This run uses the IHP SG13G2 PDK with a modified .lib file. The gates' delay, capacitance and power values were changed, so the results differ from those of the original IHP SG13G2. The other PDK files (.lef, .gds, wire RC) are unchanged.

## src/rtl/shift_pkg.sv

```systemverilog
// Shared types and defaults for the shift serializer.
package shift_pkg;

  localparam int DEF_WIDTH = 16;

  typedef enum logic {
    IDLE  = 1'b0,
    SHIFT = 1'b1
  } state_t;

endpackage

```

## src/rtl/shift_bit_counter.sv

```systemverilog
// Bit-position counter for the serializer: counts 0..WIDTH-1 and wraps.
module shift_bit_counter #(
  parameter  int WIDTH = 16,
  localparam int CW    = (WIDTH > 1) ? $clog2(WIDTH) : 1
) (
  input  logic clk,
  input  logic reset,
  input  logic clear,
  input  logic enable,
  output logic tc
);

  logic [CW-1:0] count;

  assign tc = (count == CW'(WIDTH - 1));

  // Explicit wrap keeps non-power-of-two widths correct.
  always_ff @(posedge clk or posedge reset) begin
    if (reset)       count <= '0;
    else if (clear)  count <= '0;
    else if (enable) count <= tc ? '0 : count + 1'b1;
  end

endmodule

```

## src/rtl/shift_serializer.sv

```systemverilog
// Word-to-bit serializer driving a downstream left/right shifter, with a
// one-word pending slot so consecutive words stream without a gap.
module shift_serializer
  import shift_pkg::*;
#(
  parameter int WIDTH = DEF_WIDTH
) (
  input  logic             clk,
  input  logic             reset,
  input  logic             in_valid,
  output logic             in_ready,
  input  logic [WIDTH-1:0] in_data,
  input  logic             in_dir,
  output logic             load,
  output logic             d,
  output logic             direction,
  output logic             done
);

  state_t           state_q, state_d;
  logic [WIDTH-1:0] act_word, pend_word;
  logic             act_dir, pend_dir, pend_valid;
  logic             tc, hs;
  logic             take_in, take_pend, store_pend;
  logic             shifting;

  assign shifting  = (state_q == SHIFT);
  assign in_ready  = ~pend_valid & ~reset;
  assign hs        = in_valid & in_ready;
  assign load      = shifting;
  assign direction = act_dir;
  assign d         = shifting ? (act_dir ? act_word[0] : act_word[WIDTH-1]) : 1'b0;

  shift_bit_counter #(.WIDTH(WIDTH)) u_cnt (
    .clk    (clk),
    .reset  (reset),
    .clear  (~shifting),
    .enable (shifting),
    .tc     (tc)
  );

  always_ff @(posedge clk or posedge reset) begin
    if (reset) state_q <= IDLE;
    else       state_q <= state_d;
  end

  always_comb begin
    state_d    = state_q;
    take_in    = 1'b0;
    take_pend  = 1'b0;
    store_pend = 1'b0;
    case (state_q)
      IDLE: begin
        if (hs) begin
          state_d = SHIFT;
          take_in = 1'b1;
        end
      end
      SHIFT: begin
        if (tc) begin
          // Final bit: refill from pending first, else bypass a fresh word.
          if (pend_valid)  take_pend = 1'b1;
          else if (hs)     take_in   = 1'b1;
          else             state_d   = IDLE;
        end else if (hs) begin
          store_pend = 1'b1;
        end
      end
      default: state_d = IDLE;
    endcase
  end

  always_ff @(posedge clk or posedge reset) begin
    if (reset) begin
      act_word   <= '0;
      act_dir    <= 1'b0;
      pend_word  <= '0;
      pend_dir   <= 1'b0;
      pend_valid <= 1'b0;
      done       <= 1'b0;
    end else begin
      done <= shifting & tc;
      if (take_pend) begin
        act_word <= pend_word;
        act_dir  <= pend_dir;
      end else if (take_in) begin
        act_word <= in_data;
        act_dir  <= in_dir;
      end else if (shifting) begin
        act_word <= act_dir ? (act_word >> 1) : (act_word << 1);
      end
      if (store_pend) begin
        pend_word  <= in_data;
        pend_dir   <= in_dir;
        pend_valid <= 1'b1;
      end else if (take_pend) begin
        pend_valid <= 1'b0;
      end
    end
  end

endmodule

```

## config.mk

```make
export PLATFORM = ihp-sg13g2
export DESIGN_NAME = shift_serializer
export DESIGN_NICKNAME = d
export VERILOG_FILES = /design/src/rtl/shift_pkg.sv /design/src/rtl/shift_bit_counter.sv /design/src/rtl/shift_serializer.sv
export SDC_FILE = /design/constraint.sdc
export NUM_CORES = 1
export LEC_CHECK = 0
export BUFFER_PORTS_ARGS = -buffer_cell sg13g2_buf_4
export CAP_MARGIN = 30
export CORE_ASPECT_RATIO = 1.4
export CORE_UTILIZATION = 52
export CTS_CLUSTER_DIAMETER = 80
export DETAILED_ROUTE_END_ITERATION = 16
export GPL_ROUTABILITY_DRIVEN = 0
export GPL_TIMING_DRIVEN = 0
export LIB_FILES = /design/modified/sg13g2_stdcell_typ_1p20V_25C.lib
export PLACE_DENSITY = 0.8
export REMOVE_ABC_BUFFERS = 1
export SETUP_SLACK_MARGIN = 0.5
export SLEW_MARGIN = 0
export SYNTH_ARGS = -nofsm -noshare
export SYNTH_HDL_FRONTEND = slang
export SYNTH_SLANG_ARGS = --single-unit
export TNS_END_PERCENT = 50
```

## constraint.sdc

```tcl
create_clock -name clk -period 1.9 [get_ports clk]
set_clock_uncertainty 0.15 [all_clocks]
set_input_delay 0.38 -clock clk [delete_from_list [all_inputs] [get_ports clk]]
set_output_delay 0.38 -clock clk [all_outputs]
set_load 0.005 [all_outputs]
```

## ihp-sg13g2_excerpts/config.mk

```make
# From ihp-sg13g2/config.mk (excerpt)
# A value set with ?= is a default, which the design's own settings replace.
export DONT_USE_CELLS += \
sg13g2_lgcp_1 \
sg13g2_sighold \
sg13g2_slgcp_1 \
sg13g2_dfrbp_2
export IO_PLACER_V ?= Metal2
export IO_PLACER_H ?= Metal3
export CORE_MARGIN ?= 17.5
export PLACE_DENSITY ?= 0.65
export MIN_ROUTING_LAYER    ?= Metal2
export MAX_ROUTING_LAYER    ?= Metal5
```

## ihp-sg13g2_excerpts/tech.lef

```lef
# From ihp-sg13g2/lef/sg13g2_tech.lef (excerpt)
LAYER Metal2
  TYPE ROUTING ;
  DIRECTION VERTICAL ;
  PITCH 0.48 ;
  WIDTH 0.20 ;
END Metal2
LAYER Metal3
  TYPE ROUTING ;
  DIRECTION HORIZONTAL ;
  PITCH 0.42 ;
  WIDTH 0.20 ;
END Metal3
LAYER Metal4
  TYPE ROUTING ;
  DIRECTION VERTICAL ;
  PITCH 0.48 ;
  WIDTH 0.20 ;
END Metal4
LAYER Metal5
  TYPE ROUTING ;
  DIRECTION HORIZONTAL ;
  PITCH 0.42 ;
  WIDTH 0.20 ;
END Metal5
# From ihp-sg13g2/lef/sg13g2_stdcell.lef (excerpt)
SITE CoreSite
  CLASS CORE ;
  SIZE 0.48 BY 3.78 ;
END CoreSite
```

## ihp-sg13g2_excerpts/setRC.tcl

```tcl
# From ihp-sg13g2/setRC.tcl (excerpt)
# kohm/um and pF/um, for estimates until the routed wires are extracted.
set_layer_rc -layer Metal2 -resistance 2.53519E-03 -capacitance 1.69121E-04
set_layer_rc -layer Metal3 -resistance 1.54329E-03 -capacitance 1.82832E-04
set_layer_rc -layer Metal4 -resistance 6.31424E-04 -capacitance 1.66454E-04
set_layer_rc -layer Metal5 -resistance 6.84051E-04 -capacitance 8.57431E-05
set_wire_rc -signal -resistance 2.07259E-03 -capacitance 1.73072E-04
set_wire_rc -clock -resistance 2.48603E-03 -capacitance 1.44812E-04
```

## ihp-sg13g2_excerpts/modified/cells.lib

```liberty
/* modified .lib: these are not the original PDK's values */
/* Excerpt of the modified library that the flow read. Cells: for some kinds of gate, the type with
   the most total area after synthesis. Some cells of the worst setup path after layout are
   included. Delay tables are given for some arcs of that path, cut to the rows and columns near its
   slews and loads. Of an arc's conditions, only those that set its delay on the path are kept.
   Further tables are examples, with their first few index points only. Other cells, attributes and
   tables are omitted. */
/* /design/modified/sg13g2_stdcell_typ_1p20V_25C.lib (modified) */
library (sg13g2_stdcell_typ_1p20V_25C) {
  delay_model : table_lookup;
  capacitive_load_unit (1,pf);
  leakage_power_unit : "1pW";
  time_unit : "1ns";
  voltage_unit : "1V";
  input_threshold_pct_fall : 50;
  input_threshold_pct_rise : 50;
  nom_voltage : 1.2;
  output_threshold_pct_fall : 50;
  output_threshold_pct_rise : 50;
  slew_lower_threshold_pct_fall : 20;
  slew_lower_threshold_pct_rise : 20;
  slew_upper_threshold_pct_fall : 80;
  slew_upper_threshold_pct_rise : 80;
  power_lut_template (POWER_7x7ds1) {
    variable_1 : input_transition_time;
    variable_2 : total_output_net_capacitance;
  }
  lu_table_template (TIMING_DELAY_7x7ds1) {
    variable_1 : input_net_transition;
    variable_2 : total_output_net_capacitance;
  }
  power_lut_template (passive_POWER_7x1ds1) {
    variable_1 : input_transition_time;
  }
  cell (sg13g2_a22oi_1) {
    area : 10.8486;
    cell_leakage_power : 215.241;
    pin (Y) {
      direction : "output";
      function : "!((A1*A2)+(B1*B2))";
      max_capacitance : 0.3;
      timing () {
        related_pin : "B1";
        timing_sense : negative_unate;
        timing_type : combinational;
        when : "(A1 * !A2)";
        cell_fall (TIMING_DELAY_7x7ds1) {
          index_1 ("0.0966, 0.174, 0.3294");
          index_2 ("0.001, 0.0234");
          values ( \
            "0.059868, 0.156193", \
            "0.0742896, 0.185248", \
            "0.0937968, 0.232857" \
          );
        }
      }
    }
    pin (A1) {
      direction : "input";
      capacitance : 0.00276221;
      rise_capacitance : 0.00274171;
      fall_capacitance : 0.00278272;
    }
    pin (A2) {
      direction : "input";
      capacitance : 0.00275516;
      rise_capacitance : 0.00280088;
      fall_capacitance : 0.00270945;
    }
    pin (B1) {
      direction : "input";
      capacitance : 0.0027037;
      rise_capacitance : 0.00282579;
      fall_capacitance : 0.00258162;
    }
    pin (B2) {
      direction : "input";
      capacitance : 0.0026837;
      rise_capacitance : 0.00274012;
      fall_capacitance : 0.00262728;
    }
  }
  cell (sg13g2_and4_1) {
    area : 14.5152;
    cell_leakage_power : 174.695;
    pin (X) {
      direction : "output";
      function : "(A*B*C*D)";
      max_capacitance : 0.3;
      timing () {
        related_pin : "A";
        timing_sense : positive_unate;
        timing_type : combinational;
        cell_rise (TIMING_DELAY_7x7ds1) {
          index_1 ("0.0186, 0.0966");
          index_2 ("0.001, 0.0234");
          values ( \
            "0.138815, 0.239913", \
            "0.175509, 0.277444" \
          );
        }
      }
    }
    pin (A) {
      direction : "input";
      capacitance : 0.00199061;
      rise_capacitance : 0.00197938;
      fall_capacitance : 0.00200184;
    }
    pin (B) {
      direction : "input";
      capacitance : 0.00209646;
      rise_capacitance : 0.00212542;
      fall_capacitance : 0.0020675;
    }
    pin (C) {
      direction : "input";
      capacitance : 0.0020926;
      rise_capacitance : 0.00212937;
      fall_capacitance : 0.00205582;
    }
    pin (D) {
      direction : "input";
      capacitance : 0.00209929;
      rise_capacitance : 0.00214399;
      fall_capacitance : 0.00205457;
    }
  }
  cell (sg13g2_buf_2) {
    area : 9.072;
    cell_leakage_power : 263.24;
    pin (X) {
      direction : "output";
      function : "A";
      max_capacitance : 0.6;
      timing () {
        related_pin : "A";
        timing_sense : positive_unate;
        timing_type : combinational;
        cell_rise (TIMING_DELAY_7x7ds1) {
          index_1 ("0.0186, 0.0966");
          index_2 ("0.001, 0.0468, 0.078");
          values ( \
            "0.0493401, 0.111058, 0.149571", \
            "0.0822874, 0.144956, 0.183427" \
          );
        }
      }
    }
    pin (A) {
      direction : "input";
      capacitance : 0.00227876;
      rise_capacitance : 0.00231681;
      fall_capacitance : 0.0022407;
    }
  }
  cell (sg13g2_dfrbpq_1) {
    area : 48.9888;
    cell_leakage_power : 479.885;
    pin (Q) {
      direction : "output";
      function : "IQ";
      max_capacitance : 0.3;
      timing () {
        related_pin : "CLK";
        timing_sense : non_unate;
        timing_type : rising_edge;
        cell_rise (TIMING_DELAY_7x7ds1) {
          index_1 ("0.0186, 0.0966");
          index_2 ("0.001, 0.0234");
          values ( \
            "0.187574, 0.265867", \
            "0.23266, 0.311642" \
          );
        }
      }
    }
    pin (CLK) {
      direction : "input";
      capacitance : 0.00290816;
      rise_capacitance : 0.00311782;
      fall_capacitance : 0.00266357;
      internal_power () {
        rise_power (passive_POWER_7x1ds1) {
          index_1 ("0.0186, 0.0966");
          values ( \
            "0.0181168, 0.0174832" \
          );
        }
      }
    }
    pin (D) {
      direction : "input";
      capacitance : 0.0014906;
      rise_capacitance : 0.00148001;
      fall_capacitance : 0.00150121;
    }
    pin (RESET_B) {
      direction : "input";
      capacitance : 0.00534099;
      rise_capacitance : 0.00535142;
      fall_capacitance : 0.0053323;
    }
    ff (IQ,IQN) {
      clear : "RESET_B'";
      clocked_on : "CLK";
      next_state : "D";
    }
  }
  cell (sg13g2_inv_1) {
    area : 5.4432;
    cell_leakage_power : 68.0435;
    pin (Y) {
      direction : "output";
      function : "!(A)";
      max_capacitance : 0.3;
      timing () {
        related_pin : "A";
        timing_sense : negative_unate;
        timing_type : combinational;
        cell_rise (TIMING_DELAY_7x7ds1) {
          index_1 ("0.0186, 0.0966, 0.174");
          index_2 ("0.001, 0.0234, 0.039");
          values ( \
            "0.0220042, 0.0908397, 0.137107", \
            "0.0426217, 0.136296, 0.184406", \
            "0.0529215, 0.172302, 0.226024" \
          );
        }
      }
    }
    pin (A) {
      direction : "input";
      capacitance : 0.00206456;
      rise_capacitance : 0.00210182;
      fall_capacitance : 0.00202731;
    }
  }
  cell (sg13g2_mux2_1) {
    area : 18.144;
    cell_leakage_power : 401.533;
    pin (X) {
      direction : "output";
      function : "(!S*A0)+(S*A1)";
      max_capacitance : 0.3;
      timing () {
        related_pin : "A0";
        timing_sense : positive_unate;
        timing_type : combinational;
        cell_rise (TIMING_DELAY_7x7ds1) {
          index_1 ("0.0186, 0.0966");
          index_2 ("0.001, 0.0234");
          values ( \
            "0.0645429, 0.122237", \
            "0.0935559, 0.151521" \
          );
        }
      }
      internal_power () {
        related_pin : "S";
        rise_power (POWER_7x7ds1) {
          index_1 ("0.0186, 0.0966, 0.174");
          index_2 ("0.001, 0.0234");
          values ( \
            "0.00916754, 0.00955194", \
            "0.00907528, 0.0094402", \
            "0.00904377, 0.00933718" \
          );
        }
      }
    }
    pin (A0) {
      direction : "input";
      capacitance : 0.00250249;
      rise_capacitance : 0.00254071;
      fall_capacitance : 0.00246427;
    }
    pin (A1) {
      direction : "input";
      capacitance : 0.00259615;
      rise_capacitance : 0.00263421;
      fall_capacitance : 0.00255809;
    }
    pin (S) {
      direction : "input";
      capacitance : 0.00454528;
      rise_capacitance : 0.00458693;
      fall_capacitance : 0.00450363;
    }
  }
  cell (sg13g2_nand3_1) {
    area : 9.072;
    cell_leakage_power : 77.5945;
    pin (Y) {
      direction : "output";
      function : "!(A*B*C)";
      max_capacitance : 0.3;
      timing () {
        related_pin : "B";
        timing_sense : negative_unate;
        timing_type : combinational;
        cell_fall (TIMING_DELAY_7x7ds1) {
          index_1 ("0.0186, 0.0966, 0.174");
          index_2 ("0.001, 0.0234");
          values ( \
            "0.0490496, 0.173552", \
            "0.0729568, 0.20522", \
            "0.0887219, 0.234242" \
          );
        }
      }
      internal_power () {
        related_pin : "C";
        rise_power (POWER_7x7ds1) {
          index_1 ("0.0186, 0.0966, 0.174");
          index_2 ("0.001, 0.0234");
          values ( \
            "0.0034227, 0.00344005", \
            "0.00311372, 0.00328477", \
            "0.00320088, 0.00320269" \
          );
        }
      }
    }
    pin (A) {
      direction : "input";
      capacitance : 0.00215983;
      rise_capacitance : 0.0021868;
      fall_capacitance : 0.00213285;
    }
    pin (B) {
      direction : "input";
      capacitance : 0.00225712;
      rise_capacitance : 0.00233618;
      fall_capacitance : 0.00217805;
    }
    pin (C) {
      direction : "input";
      capacitance : 0.00223438;
      rise_capacitance : 0.00232519;
      fall_capacitance : 0.00214357;
    }
  }
  cell (sg13g2_nor2_1) {
    area : 7.2576;
    cell_leakage_power : 92.0451;
    pin (Y) {
      direction : "output";
      function : "!(A+B)";
      max_capacitance : 0.3;
    }
    pin (A) {
      direction : "input";
      capacitance : 0.00258458;
      rise_capacitance : 0.00256035;
      fall_capacitance : 0.0026088;
    }
    pin (B) {
      direction : "input";
      capacitance : 0.0024812;
      rise_capacitance : 0.00254385;
      fall_capacitance : 0.00241854;
    }
  }
  cell (sg13g2_nor2_2) {
    area : 10.8864;
    pin (Y) {
      direction : "output";
      function : "!(A+B)";
      max_capacitance : 0.3;
      timing () {
        related_pin : "B";
        timing_sense : negative_unate;
        timing_type : combinational;
        cell_rise (TIMING_DELAY_7x7ds1) {
          index_1 ("0.0186, 0.0966, 0.174");
          index_2 ("0.001, 0.0234");
          values ( \
            "0.0276442, 0.0883923", \
            "0.0459106, 0.118585", \
            "0.0553099, 0.143836" \
          );
        }
      }
    }
    pin (A) {
      direction : "input";
      capacitance : 0.00493282;
      rise_capacitance : 0.00489396;
      fall_capacitance : 0.00497168;
    }
    pin (B) {
      direction : "input";
      capacitance : 0.00476367;
      rise_capacitance : 0.00488845;
      fall_capacitance : 0.00463888;
    }
  }
  cell (sg13g2_o21ai_1) {
    area : 9.072;
    cell_leakage_power : 221.62;
    pin (Y) {
      direction : "output";
      function : "!((A1+A2)*B1)";
      max_capacitance : 0.3;
      timing () {
        related_pin : "A1";
        timing_sense : negative_unate;
        timing_type : combinational;
        cell_rise (TIMING_DELAY_7x7ds1) {
          index_1 ("0.0186, 0.0966");
          index_2 ("0.001, 0.0234");
          values ( \
            "0.070852, 0.237045", \
            "0.101069, 0.271394" \
          );
        }
      }
    }
    pin (A1) {
      direction : "input";
      capacitance : 0.00306811;
      rise_capacitance : 0.0031524;
      fall_capacitance : 0.00298382;
    }
    pin (A2) {
      direction : "input";
      capacitance : 0.00303995;
      rise_capacitance : 0.00321006;
      fall_capacitance : 0.00286983;
    }
    pin (B1) {
      direction : "input";
      capacitance : 0.00292076;
      rise_capacitance : 0.00300265;
      fall_capacitance : 0.00283887;
    }
  }
  cell (sg13g2_xor2_1) {
    area : 14.5152;
    cell_leakage_power : 219.932;
    pin (X) {
      direction : "output";
      function : "(A^B)";
      max_capacitance : 0.3;
      timing () {
        related_pin : "A";
        timing_sense : non_unate;
        timing_type : combinational;
        cell_rise (TIMING_DELAY_7x7ds1) {
          index_1 ("0.0186, 0.0966, 0.174");
          index_2 ("0.001, 0.0234, 0.039");
          values ( \
            "0.0528536, 0.1716, 0.25293", \
            "0.0786056, 0.20139, 0.282984", \
            "0.094365, 0.226467, 0.308744" \
          );
        }
      }
    }
    pin (A) {
      direction : "input";
      capacitance : 0.00465367;
      rise_capacitance : 0.00470906;
      fall_capacitance : 0.00459827;
    }
    pin (B) {
      direction : "input";
      capacitance : 0.00415984;
      rise_capacitance : 0.00422558;
      fall_capacitance : 0.0040941;
    }
  }
}
```

(results with the modified .lib)
Cells and area after synthesis, for the excerpt's cell types
- instances and area (cell type ; number ; area (µm²)):
    dfrbpq_1 ; 41 ; 2008.5
    mux2_1 ; 34 ; 616.9
    nand3_1 ; 46 ; 417.3
    a22oi_1 ; 15 ; 162.7
    buf_2 ; 6 ; 54.4
    nor2_1 ; 7 ; 50.8
    o21ai_1 ; 4 ; 36.3
    xor2_1 ; 2 ; 29.0
    inv_1 ; 5 ; 27.2
    nor2_2 ; 2 ; 21.8
    and4_1 ; 1 ; 14.5
    types not in the excerpt (16) ; 28 ; 326.6
    all cells ; 191 ; 3766.1

Cell delays on the worst setup path of the routed design
Extracted parasitics: loads include the wires, and delays are computed at the effective capacitance, not at the whole load.
- kind: register -> register
- launch clock arrival: 0.1924 ns
- arc by arc (cell type ; arc ; edge in and out ; wire delay to the input (ns) ; slew at the input (ns) ; load (pF) ; cell delay (ns) ; arrival at the output (ns)):
    dfrbpq_1 ; CLK -> Q ; rise -> rise ; 0.0000 ; 0.0397 ; 0.0039 ; 0.2101 ; 0.4025
    buf_2 ; A -> X ; rise -> rise ; 0.0000 ; 0.0332 ; 0.0243 ; 0.0868 ; 0.4894
    buf_2 ; A -> X ; rise -> rise ; 0.0001 ; 0.0522 ; 0.0377 ; 0.1129 ; 0.6024
    nand3_1 ; B -> Y ; rise -> fall ; 0.0006 ; 0.0756 ; 0.0051 ; 0.0905 ; 0.6935
    nor2_2 ; B -> Y ; fall -> rise ; 0.0000 ; 0.0741 ; 0.0211 ; 0.1026 ; 0.7961
    buf_2 ; A -> X ; rise -> rise ; 0.0003 ; 0.0964 ; 0.0480 ; 0.1459 ; 0.9424
    buf_1 ; A -> X ; rise -> rise ; 0.0011 ; 0.0922 ; 0.0415 ; 0.1739 ; 1.1174
    a22oi_1 ; B1 -> Y ; rise -> fall ; 0.0003 ; 0.1530 ; 0.0066 ; 0.0973 ; 1.2150
    nand3_1 ; C -> Y ; fall -> rise ; 0.0001 ; 0.0706 ; 0.0032 ; 0.0542 ; 1.2692
- arrival: 1.2693 ns
- required time: 1.8021 ns
- setup slack: 0.5328 ns

(results with the modified .lib)
==> flow_summary.yaml <==
timing:
  rsz0062_at_grt: "true"
  drv_fanout: 0
  min_period_over_period_pct: 72.0
  final-hold-violation-count: 0
  slew_viol_final: 0
  fmax_ghz: 0.731
  worst-slew-pin-transition_ps: 225
  max_slew_margin_pct: 91.0
  timing.final.ws_setup_ps: 533
  min_period_ps: 1370
  hold_ws_ps: 185
  setup_viol_count_final: 0
yosys:
  synth_top_cell_area_share_pct: 53.3
  seq_area_frac_synth_pct: 53.3
  synth_area_per_cell_um2: 19.7
  ys_seq_elements: 41
  yosys.area.top_type: "dfrbpq_1"
  ys.flop_type: "dfrbpq_1"
  synth_area_leaders: "dfrbpq_1 (53%), mux2_1 (16%), nand3_1 (11%), a22oi_1 (4.3%), buf_2 (1.4%)"
  synth_cell_types: 27
  yosys_warnings: 1
  syn-cell-area_um2: 3770
  syn_inst: 191
route:
  viasPerCell: 6.39
  wl_per_cell_um: 27.6
  drt_iter0_markers: 95
  wl_mm: 6.85
  drcViolationCount: 0
  vias: 1584
  drt-pass1-iter-count: 4
  ant_nets: 0
worst_setup_path:
  crit_fanout: 8
  required_ps: 1800
  r2r-start: "load$_DFF_PP0_"
  r2r-end: "act_word[11]$_DFFE_PP0P_"
  cp_data_arrival_time_ps: 1270
  critPathTopFamily: "buffers and inverters"
  critPathCaptureType: "flop"
  critPathCapture: "act_word[11]$_DFFE_PP0P_"
  crit_buf_inv: 4
  max_stage_delay_ps: 210
  crit_start: "load$_DFF_PP0_"
  slowest_stage: "dfrbpq_1"
  cpMostUsedCell: "buf_2"
  reg2reg_slack_ps: 530
  crit_cells: 8
  worstSetupStartpointType: "flop"
  crit_type: "reg2reg"
  rr_worst_depth: 8
  cp_cell_sequence: "buf_2 -> buf_2 -> nand3_1 -> nor2_2 -> buf_2 -> buf_1 -> a22oi_1 -> nand3_1"
grt:
  grt_overflow: 0
  grt_pass1_vias: 1691
  grtUsageTotal_pct: 7.06
  grt_first_pass_wirelength_mm: 10.8
  grt_max_degree: 9
  antenna_found_initial: 0
final_layout:
  synthToLayoutAreaGrowth_pct: 19.3
  multi_input_area_um2: 1570
  design_area_um2: 4490
  regArea_um2: 2010
  postLayoutCoreUtil_pct: 63.9
  drive_gt1_share_pct: 24.6
  diodes: 0
  most-common-layout-cells: "nand3_1 (46), buf_4 (42), dfrbpq_1 (40), mux2_1 (34), buf_1 (21)"
  layout_commonest_cell: "nand3_1"
  fin_nets: 263
  nFillCells: 360
cts:
  root_buffer: "buf_4"
  ctsHoldBuffers: 0
  cts_buffer_depth: 2
  clkLatencyLatePin_ps: 190
  htree_levels: 3
  cts_sinks: 41
  path_clk_slew_ps: 40
  cts-buffers-inserted: 9
  cts_tree: "done"
floorplanning:
  start_util_pct: 53.6
  core_um2: 7030
  core.rowCount: 26
  die_w_um: 107
  die-height_um: 136
  die-area_um2: 14500
  ioPinCount: 25
  tap_cells: 0
place:
  pre_cts_slack_ps: 197
  place_area_um2: 4140
  place_hpwl_mm: 5.04
  portBuffers: 24
status:
  status: "completed"
hold_path:
  hp-class: "reg2reg"
pwr:
  design_power_total_mw: 4.55
  power.density_nw_per_um2: 1010
  p_leak_nw: 237
  ir_worst_vdd_uv: 10600
job:
  drv_cap: 0
==> stage by stage <==
| step | setup TNS (ps) | cells |
|---|---|---|
| finish | 0 | 248 |
| floorplan | 0 | 177 |
| global placement | -5140 | 201 |
| global route | 0 | 248 |
| CTS | 0 | 245 |
| detailed placement | 0 | 228 |
==> cell usage after synthesis (3+ instances only) <==
master	n
o21ai_1	4
mux2_1	34
dfrbpq_1	41
buf_1	3
inv_1	5
nor2_1	7
buf_2	6
a22oi_1	15
buf_4	3
nand2_1	5
nand3_1	46
==> worst min-delay path by stage <==
stage                                      to  cells after the start  slack, ps                       from
global route        pend_word[10]$_DFFE_PP0P_                      2        180                in_data[10]
CTS                   act_word[5]$_DFFE_PP0P_                      3        200                 in_data[5]
floorplan            u_cnt.count[0]$_DFF_PP0_                      1        160   u_cnt.count[0]$_DFF_PP0_
finish               u_cnt.count[0]$_DFF_PP0_                      1        180   u_cnt.count[0]$_DFF_PP0_
detailed placement  pend_word[13]$_DFFE_PP0P_                      1        180  pend_word[13]$_DFFE_PP0P_
global placement     pend_word[8]$_DFFE_PP0P_                      1        180   pend_word[8]$_DFFE_PP0P_
==> state kept, by name, indices dropped and copies added, names as in the netlist <==
signal	count
done	1
pend_dir	1
direction	1
act_word	16
pend_word	16
load	1
pend_valid	1
u_cnt.count	4
==> what timing repair did <==
item	CTS	global route
setup buffers	1	3
gates resized for setup	13	9
pin swaps	1	1
endpoints found under the setup margin	26	9
==> power by group <==
part	switching, mW	internal [mW]
clock network	0.205	0.376
logic	0.379	0.640
registers	0.153	2.80
==> cells by family (layout without fill, tap and decap cells) <==
logic type | Yosys count | count (layout) | share of synthesized area, %
compound gates | 23 | 23 | 6.54
xor+xnor | 3 | 3 | 1.16
simple gates | 70 | 70 | 17.2
buf+inv | 20 | 77 | 5.35
mux | 34 | 34 | 16.4
flops | 41 | 41 | 53.3
==> cell type report <==
cell class | count | area share (%)
Inverter | 6 | 0.888
Timing Repair Buffer | 55 | 14.4
Clock buffer | 16 | 5.17
Sequential cell | 41 | 44.7
Multi-Input combinational cell | 130 | 34.8
==> per-layer routing <==
metal	track usage (%)	vias to the layer above	wire length [um]
Metal5	0	-	26
Metal4	0	3	165
Metal3	9.78	29	2720
Metal2	19.6	708	3940
Metal1	-	844	-
Power figures use the tool's default switching activity.
